This design was run with a modified .lib file in place of the original IHP SG13G2 PDK's. Gate delays, capacitances and power were changed (see the excerpt below), so these are not the results of the original IHP SG13G2. The PDK's .lef, .gds and wire RC files are unchanged.

[src/rtl/unidade_saida_pkg.sv]
// Shared definitions for the CPU output unit: FSM states, 7-segment table
// and the per-nibble double-dabble adjust.
package pacote_saida;

  typedef enum logic {
    OCIOSO   = 1'b0,
    CONVERTE = 1'b1
  } estado_t;

  // Active-high gfedcba pattern meaning "everything off".
  localparam logic [6:0] SEG_APAGADO = 7'b0000000;

  // Digit -> gfedcba, active-high. Entry 0 sits in the low bits.
  // A-F are blank because only BCD digits ever reach the table.
  localparam logic [15:0][6:0] TABELA_7SEG = {
    7'h00, 7'h00, 7'h00, 7'h00, 7'h00, 7'h00,  // F..A
    7'h6F, 7'h7F, 7'h07, 7'h7D, 7'h6D,         // 9..5
    7'h66, 7'h4F, 7'h5B, 7'h06, 7'h3F          // 4..0
  };

  // Double-dabble step: a nibble >= 5 gets +3 (4-bit, carry dropped).
  function automatic logic [3:0] ajusta_bcd(input logic [3:0] n);
    return (n >= 4'd5) ? n + 4'd3 : n;
  endfunction

endpackage

[src/rtl/unidade_saida_if.sv]
// Control <-> output unit bus. master = CPU control, slave = unidade_saida.
interface unidade_saida_if #(
  parameter int LARGURA = 16,
  parameter int DIGITOS = 5
);
  logic                   imprimir;
  logic [LARGURA-1:0]     valor;
  logic                   ocupado;
  logic                   pronto;
  logic [4*DIGITOS-1:0]   bcd;
  logic [7*DIGITOS-1:0]   segmentos;
  logic                   sinal;

  modport master (
    output imprimir, valor,
    input  ocupado, pronto, bcd, segmentos, sinal
  );

  modport slave (
    input  imprimir, valor,
    output ocupado, pronto, bcd, segmentos, sinal
  );
endinterface

[src/rtl/unidade_saida_conversor_7seg.sv]
// Combinational nibble -> 7-segment decoder with output polarity select.
// apagar_i forces the digit dark regardless of the nibble.
module conversor_7seg
  import pacote_saida::*;
#(
  parameter bit ATIVO_BAIXO = 1'b1
) (
  input  logic [3:0] digito_i,
  input  logic       apagar_i,
  output logic [6:0] segmentos_o
);
  logic [6:0] seg_alto;

  assign seg_alto    = apagar_i ? SEG_APAGADO : TABELA_7SEG[digito_i];
  assign segmentos_o = ATIVO_BAIXO ? ~seg_alto : seg_alto;
endmodule

[src/rtl/unidade_saida.sv]
// Output unit: serial double-dabble binary->BCD, one bit per clock, then
// registered BCD and 7-segment digits. Define SINAL_EN to treat valor as
// two's-complement (magnitude displayed, sign on `sinal`).
module unidade_saida
  import pacote_saida::*;
#(
  parameter int LARGURA         = 16,
  parameter int DIGITOS         = 5,
  parameter bit SEG_ATIVO_BAIXO = 1'b1
) (
  input  logic            clk,
  input  logic            rst_n,
  unidade_saida_if.slave  io
);
  localparam int CW = $clog2(LARGURA + 1);
  localparam int AW = 4 * DIGITOS;

  estado_t           estado_q, estado_d;
  logic [CW-1:0]     contador_q, contador_d;
  logic [LARGURA-1:0] shift_q, shift_d;
  logic [AW-1:0]     acc_q, acc_d;
  logic [AW-1:0]     bcd_q, bcd_d;
  logic              pronto_q, pronto_d;
  logic              valido_q, valido_d;   // a result has been shown since reset
  logic              sinal_q, sinal_d;
  logic              sinal_pend_q, sinal_pend_d;

  logic [LARGURA-1:0] valor_abs;
  logic               negativo;
  logic [AW-1:0]      acc_aj;
  logic [AW+LARGURA-1:0] desloc;
  logic [7*DIGITOS-1:0]  seg;

`ifdef SINAL_EN
  // Magnitude as LARGURA-bit unsigned: the most negative value maps onto
  // its own bit pattern, which reads correctly as unsigned.
  assign negativo  = io.valor[LARGURA-1];
  assign valor_abs = negativo ? (~io.valor + LARGURA'(1)) : io.valor;
`else
  assign negativo  = 1'b0;
  assign valor_abs = io.valor;
`endif

  // Per-nibble +3 ahead of each shift.
  for (genvar g = 0; g < DIGITOS; g++) begin : g_ajuste
    assign acc_aj[4*g +: 4] = ajusta_bcd(acc_q[4*g +: 4]);
  end

  assign desloc = {acc_aj, shift_q} << 1;

  // Next-state: accept in OCIOSO, one dabble step per edge in CONVERTE,
  // publish the result on the last step.
  always_comb begin
    estado_d     = estado_q;
    contador_d   = contador_q;
    shift_d      = shift_q;
    acc_d        = acc_q;
    bcd_d        = bcd_q;
    pronto_d     = 1'b0;
    valido_d     = valido_q;
    sinal_d      = sinal_q;
    sinal_pend_d = sinal_pend_q;
    case (estado_q)
      OCIOSO: begin
        if (io.imprimir) begin
          shift_d      = valor_abs;
          acc_d        = '0;
          contador_d   = CW'(LARGURA);
          sinal_pend_d = negativo;
          estado_d     = CONVERTE;
        end
      end
      CONVERTE: begin
        acc_d      = desloc[AW+LARGURA-1:LARGURA];
        shift_d    = desloc[LARGURA-1:0];
        contador_d = contador_q - CW'(1);
        if (contador_q == CW'(1)) begin
          estado_d = OCIOSO;
          bcd_d    = desloc[AW+LARGURA-1:LARGURA];
          sinal_d  = sinal_pend_q;
          valido_d = 1'b1;
          pronto_d = 1'b1;
        end
      end
      default: estado_d = OCIOSO;
    endcase
  end

  // State and result registers; reset aborts any conversion.
  always_ff @(posedge clk or negedge rst_n) begin
    if (!rst_n) begin
      estado_q     <= OCIOSO;
      contador_q   <= '0;
      shift_q      <= '0;
      acc_q        <= '0;
      bcd_q        <= '0;
      pronto_q     <= 1'b0;
      valido_q     <= 1'b0;
      sinal_q      <= 1'b0;
      sinal_pend_q <= 1'b0;
    end else begin
      estado_q     <= estado_d;
      contador_q   <= contador_d;
      shift_q      <= shift_d;
      acc_q        <= acc_d;
      bcd_q        <= bcd_d;
      pronto_q     <= pronto_d;
      valido_q     <= valido_d;
      sinal_q      <= sinal_d;
      sinal_pend_q <= sinal_pend_d;
    end
  end

  // One decoder per digit, driven from the registered BCD; dark until the
  // first result so reset shows nothing rather than zeros.
  for (genvar g = 0; g < DIGITOS; g++) begin : g_digito
    conversor_7seg #(.ATIVO_BAIXO(SEG_ATIVO_BAIXO)) u_conv (
      .digito_i    (bcd_q[4*g +: 4]),
      .apagar_i    (!valido_q),
      .segmentos_o (seg[7*g +: 7])
    );
  end

  assign io.ocupado   = (estado_q == CONVERTE);
  assign io.pronto    = pronto_q;
  assign io.bcd       = bcd_q;
  assign io.segmentos = seg;
  assign io.sinal     = sinal_q;
endmodule

[src/flat_wrapper.sv]
// flat-port wrapper written by rule: the top's interface ports become plain ports
module unidade_saida_flat import pacote_saida::*;
#(
  parameter int LARGURA         = 16,
  parameter int DIGITOS         = 5,
  parameter bit SEG_ATIVO_BAIXO = 1'b1
)
  (clk, rst_n, io_imprimir, io_valor, io_ocupado, io_pronto, io_bcd, io_segmentos, io_sinal);
  unidade_saida_if #(.LARGURA(LARGURA), .DIGITOS(DIGITOS)) io_i ();
  input  logic clk;
  input  logic rst_n;
  input wire logic [$bits(io_i.imprimir)-1:0] io_imprimir;
  input wire logic [$bits(io_i.valor)-1:0] io_valor;
  output wire logic [$bits(io_i.ocupado)-1:0] io_ocupado;
  output wire logic [$bits(io_i.pronto)-1:0] io_pronto;
  output wire logic [$bits(io_i.bcd)-1:0] io_bcd;
  output wire logic [$bits(io_i.segmentos)-1:0] io_segmentos;
  output wire logic [$bits(io_i.sinal)-1:0] io_sinal;
  assign io_i.imprimir = io_imprimir;
  assign io_i.valor = io_valor;
  assign io_ocupado = io_i.ocupado;
  assign io_pronto = io_i.pronto;
  assign io_bcd = io_i.bcd;
  assign io_segmentos = io_i.segmentos;
  assign io_sinal = io_i.sinal;
  unidade_saida #(.LARGURA(LARGURA), .DIGITOS(DIGITOS), .SEG_ATIVO_BAIXO(SEG_ATIVO_BAIXO)) u_core (.clk(clk), .rst_n(rst_n), .io(io_i));
endmodule
[config.mk]
export PLATFORM = ihp-sg13g2
export DESIGN_NAME = unidade_saida_flat
export DESIGN_NICKNAME = d
export VERILOG_FILES = /design/src/rtl/unidade_saida_pkg.sv /design/src/rtl/unidade_saida_if.sv /design/src/rtl/unidade_saida_conversor_7seg.sv /design/src/rtl/unidade_saida.sv /design/src/flat_wrapper.sv
export SDC_FILE = /design/constraint.sdc
export NUM_CORES = 1
export LEC_CHECK = 0
export BUFFER_PORTS_ARGS = -buffer_cell sg13g2_buf_2
export CORE_MARGIN = 30
export CORE_UTILIZATION = 25
export DETAILED_ROUTE_END_ITERATION = 10
export LIB_FILES = /design/modified/sg13g2_stdcell_typ_1p20V_25C.lib
export PLACE_DENSITY_LB_ADDON = 0.05
export SYNTH_ARGS = -nofsm -noshare
export SYNTH_HDL_FRONTEND = slang
export SYNTH_SLANG_ARGS = --single-unit
[constraint.sdc]
create_clock -name clk -period 1.3 [get_ports clk]
set_input_delay 0.26 -clock clk [delete_from_list [all_inputs] [get_ports clk]]
set_output_delay 0.26 -clock clk [all_outputs]
set_load 0.03 [all_outputs]
[ihp-sg13g2_excerpts/config.mk]
# From ihp-sg13g2/config.mk (excerpt)
# The design's config.mk overrides what is set with ?=.
export DONT_USE_CELLS += \
sg13g2_lgcp_1 \
sg13g2_sighold \
sg13g2_slgcp_1 \
sg13g2_dfrbp_2
export MIN_ROUTING_LAYER    ?= Metal2
export MAX_ROUTING_LAYER    ?= Metal5
[ihp-sg13g2_excerpts/tech.lef]
# From ihp-sg13g2/lef/sg13g2_tech.lef (excerpt)
LAYER Metal1
  TYPE ROUTING ;
  DIRECTION HORIZONTAL ;
  PITCH 0.42 ;
  WIDTH 0.16 ;
END Metal1
LAYER Metal2
  TYPE ROUTING ;
  DIRECTION VERTICAL ;
  PITCH 0.48 ;
  WIDTH 0.20 ;
END Metal2
LAYER Metal3
  TYPE ROUTING ;
  DIRECTION HORIZONTAL ;
  PITCH 0.42 ;
  WIDTH 0.20 ;
END Metal3
LAYER Metal4
  TYPE ROUTING ;
  DIRECTION VERTICAL ;
  PITCH 0.48 ;
  WIDTH 0.20 ;
END Metal4
LAYER Metal5
  TYPE ROUTING ;
  DIRECTION HORIZONTAL ;
  PITCH 0.42 ;
  WIDTH 0.20 ;
END Metal5
# From ihp-sg13g2/lef/sg13g2_stdcell.lef (excerpt)
SITE CoreSite
  CLASS CORE ;
  SIZE 0.48 BY 3.78 ;
END CoreSite
[ihp-sg13g2_excerpts/setRC.tcl]
# From ihp-sg13g2/setRC.tcl (excerpt)
# kohm/um and pF/um, for estimates until the routed wires are extracted.
set_layer_rc -layer Metal2 -resistance 2.53519E-03 -capacitance 1.69121E-04
set_layer_rc -layer Metal3 -resistance 1.54329E-03 -capacitance 1.82832E-04
set_layer_rc -layer Metal4 -resistance 6.31424E-04 -capacitance 1.66454E-04
set_layer_rc -layer Metal5 -resistance 6.84051E-04 -capacitance 8.57431E-05
set_wire_rc -signal -resistance 2.07259E-03 -capacitance 1.73072E-04
set_wire_rc -clock -resistance 2.48603E-03 -capacitance 1.44812E-04
[ihp-sg13g2_excerpts/modified/cells.lib]
/* modified .lib (not the original values) */
/* An excerpt, not the whole library; the values are the modified ones that the flow read. It holds,
   for a selection of cell families, the type with the most instances after synthesis. It also
   covers part of the worst setup path after synthesis. Some of that path's arcs have their delay
   table, with only the index points near the path's slews and loads. The other tables are samples,
   cut to their first index points. Everything else is left out. */
/* /design/modified/sg13g2_stdcell_typ_1p20V_25C.lib (modified) */
library (sg13g2_stdcell_typ_1p20V_25C) {
  delay_model : table_lookup;
  capacitive_load_unit (1,pf);
  leakage_power_unit : "1pW";
  time_unit : "1ns";
  voltage_unit : "1V";
  input_threshold_pct_fall : 50;
  input_threshold_pct_rise : 50;
  nom_voltage : 1.2;
  output_threshold_pct_fall : 50;
  output_threshold_pct_rise : 50;
  slew_lower_threshold_pct_fall : 20;
  slew_lower_threshold_pct_rise : 20;
  slew_upper_threshold_pct_fall : 80;
  slew_upper_threshold_pct_rise : 80;
  power_lut_template (POWER_7x7ds1) {
    variable_1 : input_transition_time;
    variable_2 : total_output_net_capacitance;
  }
  lu_table_template (TIMING_DELAY_7x7ds1) {
    variable_1 : input_net_transition;
    variable_2 : total_output_net_capacitance;
  }
  power_lut_template (passive_POWER_7x1ds1) {
    variable_1 : input_transition_time;
  }
  cell (sg13g2_a21oi_1) {
    area : 9.072;
    cell_leakage_power : 121.346;
    pin (Y) {
      direction : "output";
      function : "!((A1*A2)+B1)";
      timing () {
        related_pin : "A1";
        timing_sense : negative_unate;
        timing_type : combinational;
        cell_rise (TIMING_DELAY_7x7ds1) {
          index_1 ("0.0186, 0.0966, 0.174");
          index_2 ("0.001, 0.0234");
          values ( \
            "0.045972, 0.175129", \
            "0.0711948, 0.206939", \
            "0.0850019, 0.233683" \
          );
        }
      }
      internal_power () {
        related_pin : "B1";
        rise_power (POWER_7x7ds1) {
          index_1 ("0.0186, 0.0966, 0.174");
          index_2 ("0.001, 0.0234, 0.039");
          values ( \
            "0.00211659, 0.00253889, 0.00249994", \
            "0.00206049, 0.00230401, 0.00234934", \
            "0.00220583, 0.00223176, 0.00228792" \
          );
        }
      }
    }
    pin (A1) {
      direction : "input";
      capacitance : 0.00358656;
    }
    pin (A2) {
      direction : "input";
      capacitance : 0.00362889;
    }
    pin (B1) {
      direction : "input";
      capacitance : 0.00342517;
    }
  }
  cell (sg13g2_and2_1) {
    area : 9.072;
    cell_leakage_power : 105.96;
    pin (X) {
      direction : "output";
      function : "(A*B)";
      timing () {
        related_pin : "B";
        timing_sense : positive_unate;
        timing_type : combinational;
        cell_fall (TIMING_DELAY_7x7ds1) {
          index_1 ("0.0186, 0.0966, 0.174");
          index_2 ("0.001, 0.0234");
          values ( \
            "0.113673, 0.218235", \
            "0.180127, 0.286781", \
            "0.223595, 0.332743" \
          );
        }
      }
    }
    pin (A) {
      direction : "input";
      capacitance : 0.00302565;
    }
    pin (B) {
      direction : "input";
      capacitance : 0.00301798;
    }
  }
  cell (sg13g2_buf_1) {
    area : 7.2576;
    cell_leakage_power : 77.2219;
    pin (X) {
      direction : "output";
      function : "A";
    }
    pin (A) {
      direction : "input";
      capacitance : 0.00203705;
    }
  }
  cell (sg13g2_buf_2) {
    area : 9.072;
    pin (X) {
      direction : "output";
      function : "A";
      timing () {
        related_pin : "A";
        timing_sense : positive_unate;
        timing_type : combinational;
        cell_fall (TIMING_DELAY_7x7ds1) {
          index_1 ("0.0186, 0.0966, 0.174, 0.3294");
          index_2 ("0.001, 0.0468, 0.078");
          values ( \
            "0.0628791, 0.126245, 0.162437", \
            "0.100249, 0.164953, 0.201233", \
            "0.124817, 0.191484, 0.227921", \
            "0.159479, 0.231047, 0.267424" \
          );
        }
      }
    }
    pin (A) {
      direction : "input";
      capacitance : 0.00235733;
    }
  }
  cell (sg13g2_dfrbpq_1) {
    area : 48.9888;
    cell_leakage_power : 433.939;
    pin (Q) {
      direction : "output";
      function : "IQ";
      timing () {
        related_pin : "CLK";
        timing_sense : non_unate;
        timing_type : rising_edge;
        cell_fall (TIMING_DELAY_7x7ds1) {
          index_1 ("0.0186, 0.0966");
          index_2 ("0.0234, 0.039, 0.0648");
          values ( \
            "0.211209, 0.246168, 0.303868", \
            "0.249322, 0.284419, 0.342088" \
          );
        }
      }
    }
    pin (CLK) {
      direction : "input";
      capacitance : 0.00240962;
      internal_power () {
        rise_power (passive_POWER_7x1ds1) {
          index_1 ("0.0186, 0.0966");
          values ( \
            "0.0127038, 0.0122596" \
          );
        }
      }
    }
    pin (D) {
      direction : "input";
      capacitance : 0.00123507;
    }
    pin (RESET_B) {
      direction : "input";
      capacitance : 0.00442539;
    }
    ff (IQ,IQN) {
      clear : "RESET_B'";
      clocked_on : "CLK";
      next_state : "D";
    }
  }
  cell (sg13g2_inv_1) {
    area : 5.4432;
    cell_leakage_power : 44.7323;
    pin (Y) {
      direction : "output";
      function : "!(A)";
      timing () {
        related_pin : "A";
        timing_sense : negative_unate;
        timing_type : combinational;
        cell_rise (TIMING_DELAY_7x7ds1) {
          index_1 ("0.0186, 0.0966, 0.174");
          index_2 ("0.001, 0.0234, 0.039");
          values ( \
            "0.0275567, 0.113762, 0.171704", \
            "0.0533768, 0.170688, 0.230938", \
            "0.0662755, 0.21578, 0.283058" \
          );
        }
      }
    }
    pin (A) {
      direction : "input";
      capacitance : 0.0028101;
    }
  }
  cell (sg13g2_mux2_1) {
    area : 18.144;
    cell_leakage_power : 221.705;
    pin (X) {
      direction : "output";
      function : "(!S*A0)+(S*A1)";
      timing () {
        related_pin : "A0";
        timing_sense : positive_unate;
        timing_type : combinational;
        cell_rise (TIMING_DELAY_7x7ds1) {
          index_1 ("0.0186, 0.0966, 0.174");
          index_2 ("0.001, 0.0234, 0.039");
          values ( \
            "0.10809, 0.204709, 0.265441", \
            "0.156678, 0.253753, 0.314617", \
            "0.189742, 0.288039, 0.349098" \
          );
        }
      }
    }
    pin (A0) {
      direction : "input";
      capacitance : 0.00319763;
    }
    pin (A1) {
      direction : "input";
      capacitance : 0.0033173;
    }
    pin (S) {
      direction : "input";
      capacitance : 0.00580786;
    }
  }
  cell (sg13g2_nand2_1) {
    area : 7.2576;
    cell_leakage_power : 73.9335;
    pin (Y) {
      direction : "output";
      function : "!(A*B)";
      timing () {
        related_pin : "A";
        timing_sense : negative_unate;
        timing_type : combinational;
        cell_rise (TIMING_DELAY_7x7ds1) {
          index_1 ("0.0186, 0.0966");
          index_2 ("0.001, 0.0234");
          values ( \
            "0.0318052, 0.121604", \
            "0.0611878, 0.181318" \
          );
        }
      }
    }
    pin (A) {
      direction : "input";
      capacitance : 0.00282821;
    }
    pin (B) {
      direction : "input";
      capacitance : 0.00291856;
    }
  }
  cell (sg13g2_nor2_1) {
    area : 7.2576;
    cell_leakage_power : 103.654;
    pin (Y) {
      direction : "output";
      function : "!(A+B)";
      timing () {
        related_pin : "B";
        timing_sense : negative_unate;
        timing_type : combinational;
        cell_fall (TIMING_DELAY_7x7ds1) {
          index_1 ("0.0186, 0.0966");
          index_2 ("0.001, 0.0234");
          values ( \
            "0.0370764, 0.124622", \
            "0.0730021, 0.20243" \
          );
        }
      }
    }
    pin (A) {
      direction : "input";
      capacitance : 0.00276702;
    }
    pin (B) {
      direction : "input";
      capacitance : 0.00265634;
    }
  }
  cell (sg13g2_o21ai_1) {
    area : 9.072;
    cell_leakage_power : 101.312;
    pin (Y) {
      direction : "output";
      function : "!((A1+A2)*B1)";
      timing () {
        related_pin : "A2";
        timing_sense : negative_unate;
        timing_type : combinational;
        cell_rise (TIMING_DELAY_7x7ds1) {
          index_1 ("0.0186, 0.0966");
          index_2 ("0.001, 0.0234, 0.039, 0.0648");
          values ( \
            "0.0941589, 0.348346, 0.521215, 0.806784", \
            "0.141515, 0.405707, 0.579143, 0.864902" \
          );
        }
      }
      internal_power () {
        related_pin : "B1";
        rise_power (POWER_7x7ds1) {
          index_1 ("0.0186, 0.0966");
          index_2 ("0.001, 0.0234");
          values ( \
            "0.00126008, 0.0016422", \
            "0.00114597, 0.00146658" \
          );
        }
      }
    }
    pin (A1) {
      direction : "input";
      capacitance : 0.00364127;
    }
    pin (A2) {
      direction : "input";
      capacitance : 0.00360785;
    }
    pin (B1) {
      direction : "input";
      capacitance : 0.0034664;
    }
  }
  cell (sg13g2_or2_1) {
    area : 9.072;
    cell_leakage_power : 95.3628;
    pin (X) {
      direction : "output";
      function : "(A+B)";
      timing () {
        related_pin : "A";
        timing_sense : positive_unate;
        timing_type : combinational;
        cell_rise (TIMING_DELAY_7x7ds1) {
          index_1 ("0.0186, 0.0966");
          index_2 ("0.001, 0.0234");
          values ( \
            "0.0682037, 0.148033", \
            "0.113172, 0.193634" \
          );
        }
      }
    }
    pin (A) {
      direction : "input";
      capacitance : 0.00207375;
    }
    pin (B) {
      direction : "input";
      capacitance : 0.00192958;
    }
  }
  cell (sg13g2_tielo) {
    area : 7.2576;
    cell_leakage_power : 76.3594;
    pin (L_LO) {
      direction : "output";
      function : "0";
    }
  }
  cell (sg13g2_xnor2_1) {
    area : 14.5152;
    cell_leakage_power : 148.023;
    pin (Y) {
      direction : "output";
      function : "!(A^B)";
      timing () {
        related_pin : "A";
        timing_sense : non_unate;
        timing_type : combinational;
        cell_rise (TIMING_DELAY_7x7ds1) {
          index_1 ("0.0186, 0.0966, 0.174");
          index_2 ("0.001, 0.0234, 0.039");
          values ( \
            "0.0582038, 0.199464, 0.295691", \
            "0.0876734, 0.233884, 0.330501", \
            "0.105981, 0.263613, 0.361064" \
          );
        }
      }
    }
    pin (A) {
      direction : "input";
      capacitance : 0.00500339;
    }
    pin (B) {
      direction : "input";
      capacitance : 0.0045286;
    }
  }
}
(results with the modified .lib)
; ---- Word-level counts from Yosys, hierarchy flattened
; Memory sizes are Yosys's and may differ from the RTL's.
; Index checks and enable logic that the tools add are counted.
[word_totals]
register_bits = 64
rom_bits = 560
output_inout_bits = 58
wordCells = 63
memories = 5
[memory_table]
columns = memory, depth, width, rd, rd_ports_with_merged_regs, write_ports, line_no
row1 = (name not given), 16, 7, 1, 0, 0, unidade_saida_conversor_7seg.sv:14  ; assign seg_alto = apagar_i ? SEG_APAGADO : TABELA_7SEG[digito_i];
row2 = (name not given), 16, 7, 1, 0, 0, unidade_saida_conversor_7seg.sv:14
row3 = (name not given), 16, 7, 1, 0, 0, unidade_saida_conversor_7seg.sv:14
row4 = (name not given), 16, 7, 1, 0, 0, unidade_saida_conversor_7seg.sv:14
row5 = (name not given), 16, 7, 1, 0, 0, unidade_saida_conversor_7seg.sv:14
[op_classes]
n_addsub = 6
n_lt_le_gt_ge = 10
n_eq_ne = 2
mux = 26
n_bitwise = 6
n_reduce_logical = 1
[op_table]
columns = cell, n
row1 = $mux 7, 10
row2 = $pmux 20 s2, 1
row3 = $not 7->7, 5
row4 = $pmux 16 s2, 1
row5 = $lt 4x5->1 const B, 5
row6 = $ge 4x3->1 const B, 5
row7 = $mux 20, 1
row8 = $add 4x2->4 const B, 4
row9 = $mux 16, 1
row10 = $mux 4, 4
row11 = $pmux 5 s2, 1
row12 = $eq 5x1->1 const B, 1
row13 = $mux 5, 1
row14 = $sub 5x1->5 const B, 1
row15 = $mux 1, 4
row16 = $add 3x2->3 const B, 1
row17 = $mux 3, 1
row18 = $ne 2x2->1 const B, 1
row19 = $pmux 1 s2, 1
row20 = $reduce_and 2->1, 1
row21 = $not 1->1, 1

; ---- Depth between registers and ports, before layout
[logic_depth]
depth_word = 4
mapped_depth = 7

; ---- Cells and area by module
; Synthesis repeated with hierarchy kept, for this count alone.
[unflattened]
hier_cells = 462
area_unflattened_um2 = 7563.9
[modules_own_cells]
columns = module, instances, cells_per_inst, area_per_inst_um2
row1 = unidade_saida, 1, 309, 5800.4
row2 = conversor_7seg (u_core.g_digito[2].u_conv ...), 3, 31, 355.6
row3 = conversor_7seg (u_core.g_digito[0].u_conv ...), 2, 30, 348.3

; ---- Least setup slack after synthesis
; OpenSTA, ideal clock, no wires.
[synth_timing]
path_kind = register -> output
from = register u_core.bcd_q[10], in the netlist u_core.io.bcd[10]
to = output io_segmentos[14]
arrival_ps = 1181
required_ps = 1040
path_slack_ps = -141
path_stages_with_launch = 6
path_buffers = 1
cell_sequence = dfrbpq_1 > buf_2 > and2_1 > nor2_1 > nor2_1 > o21ai_1
[synth_between]
elab_chain_len = 4
[synth_lines]
columns = element, line_no
row1 = start: declaration, unidade_saida.sv:22  ; logic [AW-1:0] bcd_q, bcd_d;
row2 = start signal: assignment, unidade_saida.sv:96  ; bcd_q <= '0;
row3 = start signal: assignment, unidade_saida.sv:106  ; bcd_q <= bcd_d;
row4 = $mem_v2 16x7, --
row5 = $mux 7 (implied by the code), unidade_saida_conversor_7seg.sv:14
row6 = $mux 7, unidade_saida_conversor_7seg.sv:14
row7 = $not 7->7, unidade_saida_conversor_7seg.sv:15  ; assign segmentos_o = ATIVO_BAIXO ? ~seg_alto : seg_alto;
row8 = end: declaration, flat_wrapper.sv:17  ; output wire logic [$bits(io_i.segmentos)-1:0] io_segmentos;
; Every way passes these cells. The select of a mux whose other input is x is not followed.

; ---- Final worst setup path
[layout_timing]
from = register u_core.bcd_q[5], in the netlist u_core.io.bcd[5]
to = output io_segmentos[13]
; The elaborated chain is that of the path after synthesis.

; ---- Use of the excerpt's cells after synthesis
[synth_cells_by_type]
columns = cell, n, area_um2
row1 = o21ai_1, 74, 671.3
row2 = nand2_1, 66, 479.0
row3 = dfrbpq_1, 64, 3135.3
row4 = a21oi_1, 55, 499.0
row5 = nor2_1, 41, 297.6
row6 = buf_1, 33, 239.5
row7 = and2_1, 20, 181.4
row8 = mux2_1, 16, 290.3
row9 = buf_2, 15, 136.1
row10 = inv_1, 11, 59.9
row11 = xnor2_1, 6, 87.1
row12 = or2_1, 5, 45.4
row13 = tielo, 1, 7.3
row14 = types not in the excerpt (17), 105, 1211.7
row15 = total, 512, 7340.8

; ---- Slew, load and delay along the worst setup path after synthesis
; OpenSTA, ideal clock, no wires.
[synth_launch]
path_kind = register -> output
launch_clock_arrival_ns = 0.0000
[synth_path_arcs]
columns = cell, pins, edge_in_out, input_transition_ns, output_load_pF, arc_delay_ns, t_out_ns
row1 = dfrbpq_1, CLK to Q, rise to fall, 0.0000, 0.0323, 0.2221, 0.2221
row2 = buf_2, A to X, fall to fall, 0.1063, 0.0296, 0.1439, 0.3660
row3 = and2_1, B to X, fall to fall, 0.0606, 0.0061, 0.1735, 0.5394
row4 = nor2_1, B to Y, fall to rise, 0.0575, 0.0027, 0.0972, 0.6366
row5 = nor2_1, B to Y, rise to fall, 0.0828, 0.0034, 0.0797, 0.7163
row6 = o21ai_1, A2 to Y, fall to rise, 0.0768, 0.0300, 0.4645, 1.1808
[synth_path_end]
arrival_ns = 1.1808
required_ns = 1.0400
path_slack_ns = -0.1408

(results with the modified .lib)
==> flow_summary.toml <==
[pwr]
p_seq_share_pct = 39.4
clkPwrFrac_pct = 15.7
ir_drop_uv = 15360
netSwitchingFraction_pct = 37.18
intPower_uw = 7908
power_frac_comb_pct = 44.9
power_density_nw_per_um2 = 1240
p_leak_uw = 1.565
switching_power_uw = 4682

[timing]
min_period_ns = 1.510
skew_ns = 0.004999
setup_tns_ns = -3.101
drv_fanout = 1
maxSlewHeadroom_pct = 89.69
period_share_pct = 116.2
fmax_mhz = 662.1
hold_viol = 0
tightest_slew_ns = 0.2586
whs_ns = 0.1703
setup_violations = 34
drv_slew = 0
rsz0062_at_grt = "yes"
finalWorstSetupSlack_ns = -0.2104

[floorplanning]
start_util_pct = 25.26
die_area_sq_um = 53530
fp.dieH_microns = 231.4
pin_count = 77
fp-row-count = 45
nWellTaps = 0
die_x_microns = 231.4
core_sq_um = 29070

[logic_synthesis]
synth_area_sq_um = 7341
yosysTopAreaCell = "dfrbpq_1"
synth_top_cell_area_share_pct = 42.71
yosys_warnings = 1
synth_area_per_cell_sq_um = 14.34
synthCells = 512
syn_nets = 531
yosysUniqueCellTypes = 30
synth_area_leaders = "dfrbpq_1 (43%), o21ai_1 (9.1%), a21oi_1 (6.8%)"
ys_seq_area_share_pct = 42.71
ys_seq_elements = 64
dominantRegCellSynth = "dfrbpq_1"

[flow_run]
cap_violations = 0

[drt]
num_vias = 3913
postRouteAntennaNets = 0
top_layer = "Metal4"
totalWireLength_mm = 17.46
drc = 0
routedWlPerCell_microns = 24.67
detail_route.wirelength.metal2_mm = 8.854
vias_per_cell = 5.527
wl_metal4_microns = 81
metal3_length_mm = 8.527
first_iter_violations = 163
drt_pre_antenna_iters = 4

[placed_design]
dp_hpwl_mm = 13.04
place_congestion = 0.5191
io_buffers = 75

[grt]
antenna_found_initial = 0
grt_max_degree = 17
grt_util_all_layers_pct = 4.361
grt_pass1_wl_mm = 27.09
first_global_vias = 4192
grt-ovfl-total = 0

[worst_setup_path]
arrival_ns = 1.25
required_ns = 1.04
crit_end = "io_segmentos[13]"
crit_fanout = 2
start_kind = "register"
r2r_start = "u_core.acc_q[3]$_DFFE_PN0P_"
critPathCaptureType = "output pin"
r2r_end = "u_core.acc_q[2]$_DFFE_PN0P_"
critical_path_class = "reg2out"
reg2reg_slack_ns = 0.16
ff2ff_path_depth = 4
cp-startpoint = "u_core.io.bcd[5]$_DFFE_PN0P_"

[status]
violations = "max-fanout violations, negative setup slack"
run_status = "complete, but fails checks"

[clocking]
cts.sinks = 64
clockBufferDepth = 2
cts_tree = "done"
worstSkewPairLatency_ns = 0.29
root_buffer = "buf_8"
htreeDepth = 4
numCtsBuffers = 17
clk_pin_slew_ns = 0.03

[final_layout]
antenna_cells = 0
nNetsFinal = 714
area_growth_pct = 38.38
layout.cells.most_common = "buf_1"
mostFrequentLayoutCells = "buf_1 (107), buf_2 (87), o21ai_1 (74), nand2_1 (60), a21oi_1 (47)"
layout-drive-gt1-share_pct = 31.50

[min_path]
worstHoldPathType = "in2reg"
[cell families (layout without fill, tap and decap cells)]
group / after synthesis / after routing / synth area share (%)
AOI/OAI and AO/OA: 145 / 145 / 18.53
xor gates and xnor gates: 8 / 8 / 1.582
buffers and inverters: 73 / 269 / 9.788
DFF: 64 / 64 / 42.71
muxes: 16 / 16 / 3.955
other: 1 / 1 / 0.09887
and+or+nand+nor: 205 / 205 / 23.33
[flip-flops by register name (all words and copies together), names as in the netlist]
| name | cells |
|---|---|
| u_core.shift_q | 16 |
| u_core.acc_q | 20 |
| u_core.io.ocupado | 1 |
| u_core.valido_q | 1 |
| u_core.contador_q | 5 |
| u_core.io.pronto | 1 |
| u_core.io.bcd | 20 |
[area by class of cell]
class | count | area, sq um
multi-input cells | 374 | 3640
inverters | 13 | 87.09
repair buffers | 224 | 2391
clock buffers | 32 | 858.2
flip-flops and latches | 64 | 3175
tie cells | 1 | 7.258
fillers | 1951 | 18910
[synth_stat cells, types with 3 or more instances]
cell	n
a21o_1	7
a21oi_1	55
a22oi_1	8
and2_1	20
and3_1	3
buf_1	33
buf_2	15
buf_4	4
buf_8	7
dfrbpq_1	64
inv_1	11
mux2_1	16
nand2_1	66
nand2b_1	21
nand3_1	21
nand3b_1	4
nor2_1	41
nor2_2	4
nor2b_1	16
o21ai_1	74
or2_1	5
xnor2_1	6
[power by group through the flow]
stage	clock network [uW]	logic (uW)	registers, uW
2_1_floorplan	0	3590	4850
5_1_grt	2130	6330	5050
6_report	1970	5660	4960
3_5_place_dp	0	4750	4960
3_3_place_gp	0	4740	4950
4_1_cts	2030	5490	4960
[routing by layer]
metal	vias to the layer above	track usage [%]
Metal1	2130	-
Metal2	1763	9.798
Metal3	20	7.825
Metal4	0	0
Metal5	-	0
[worst min path at each step]
stage | start | slack (ns) | endpoint | depth (start not counted)
4_1_cts | io_valor[0] | 0.16 | u_core.shift_q[0]$_DFFE_PN0P_ | 3
2_1_floorplan | u_core.shift_q[0]$_DFFE_PN0P_ | 0.30 | u_core.shift_q[0]$_DFFE_PN0P_ | 2
6_report | io_valor[0] | 0.17 | u_core.shift_q[0]$_DFFE_PN0P_ | 3
5_1_grt | io_valor[0] | 0.16 | u_core.shift_q[0]$_DFFE_PN0P_ | 3
3_5_place_dp | u_core.shift_q[0]$_DFFE_PN0P_ | 0.32 | u_core.shift_q[0]$_DFFE_PN0P_ | 2
3_3_place_gp | u_core.shift_q[0]$_DFFE_PN0P_ | 0.31 | u_core.shift_q[0]$_DFFE_PN0P_ | 2
[worst max-delay path: stages, from the launching register on]
cell and delay [ns]:
dfrbpq_2 0.19, o21ai_1 0.15, and3_1 0.32, buf_2 0.12, nand2_2 0.08, buf_8 0.10
[stage by stage]
| stage | worst slack (ns) | area (sq um) | instances | utilization, % | power [uW] |
|---|---|---|---|---|---|
| after CTS | -0.1943 | 9823 | 691 | 33.80 | 12480 |
| after global placement | 0.09649 | 8112 | 616 | 27.91 | 9694 |
| after global routing | -0.3009 | 10160 | 708 | 34.95 | 13510 |
| after detailed placement | 0.07165 | 8112 | 616 | 27.91 | 9713 |
| after floorplan | -0.04928 | 7524 | 512 | - | 8436 |
| final | -0.2104 | 10160 | 708 | 34.95 | 12590 |
[what timing repair did]
| action | CTS | global route |
|---|---|---|
| gates resized for setup | 100 | 50 |
| setup buffers | 45 | 20 |
| pin swaps | 53 | 47 |
| hold buffers | 0 | 0 |
| endpoints found under the setup margin | 36 | 46 |
No activity file was read; power rests on OpenSTA's default activity.
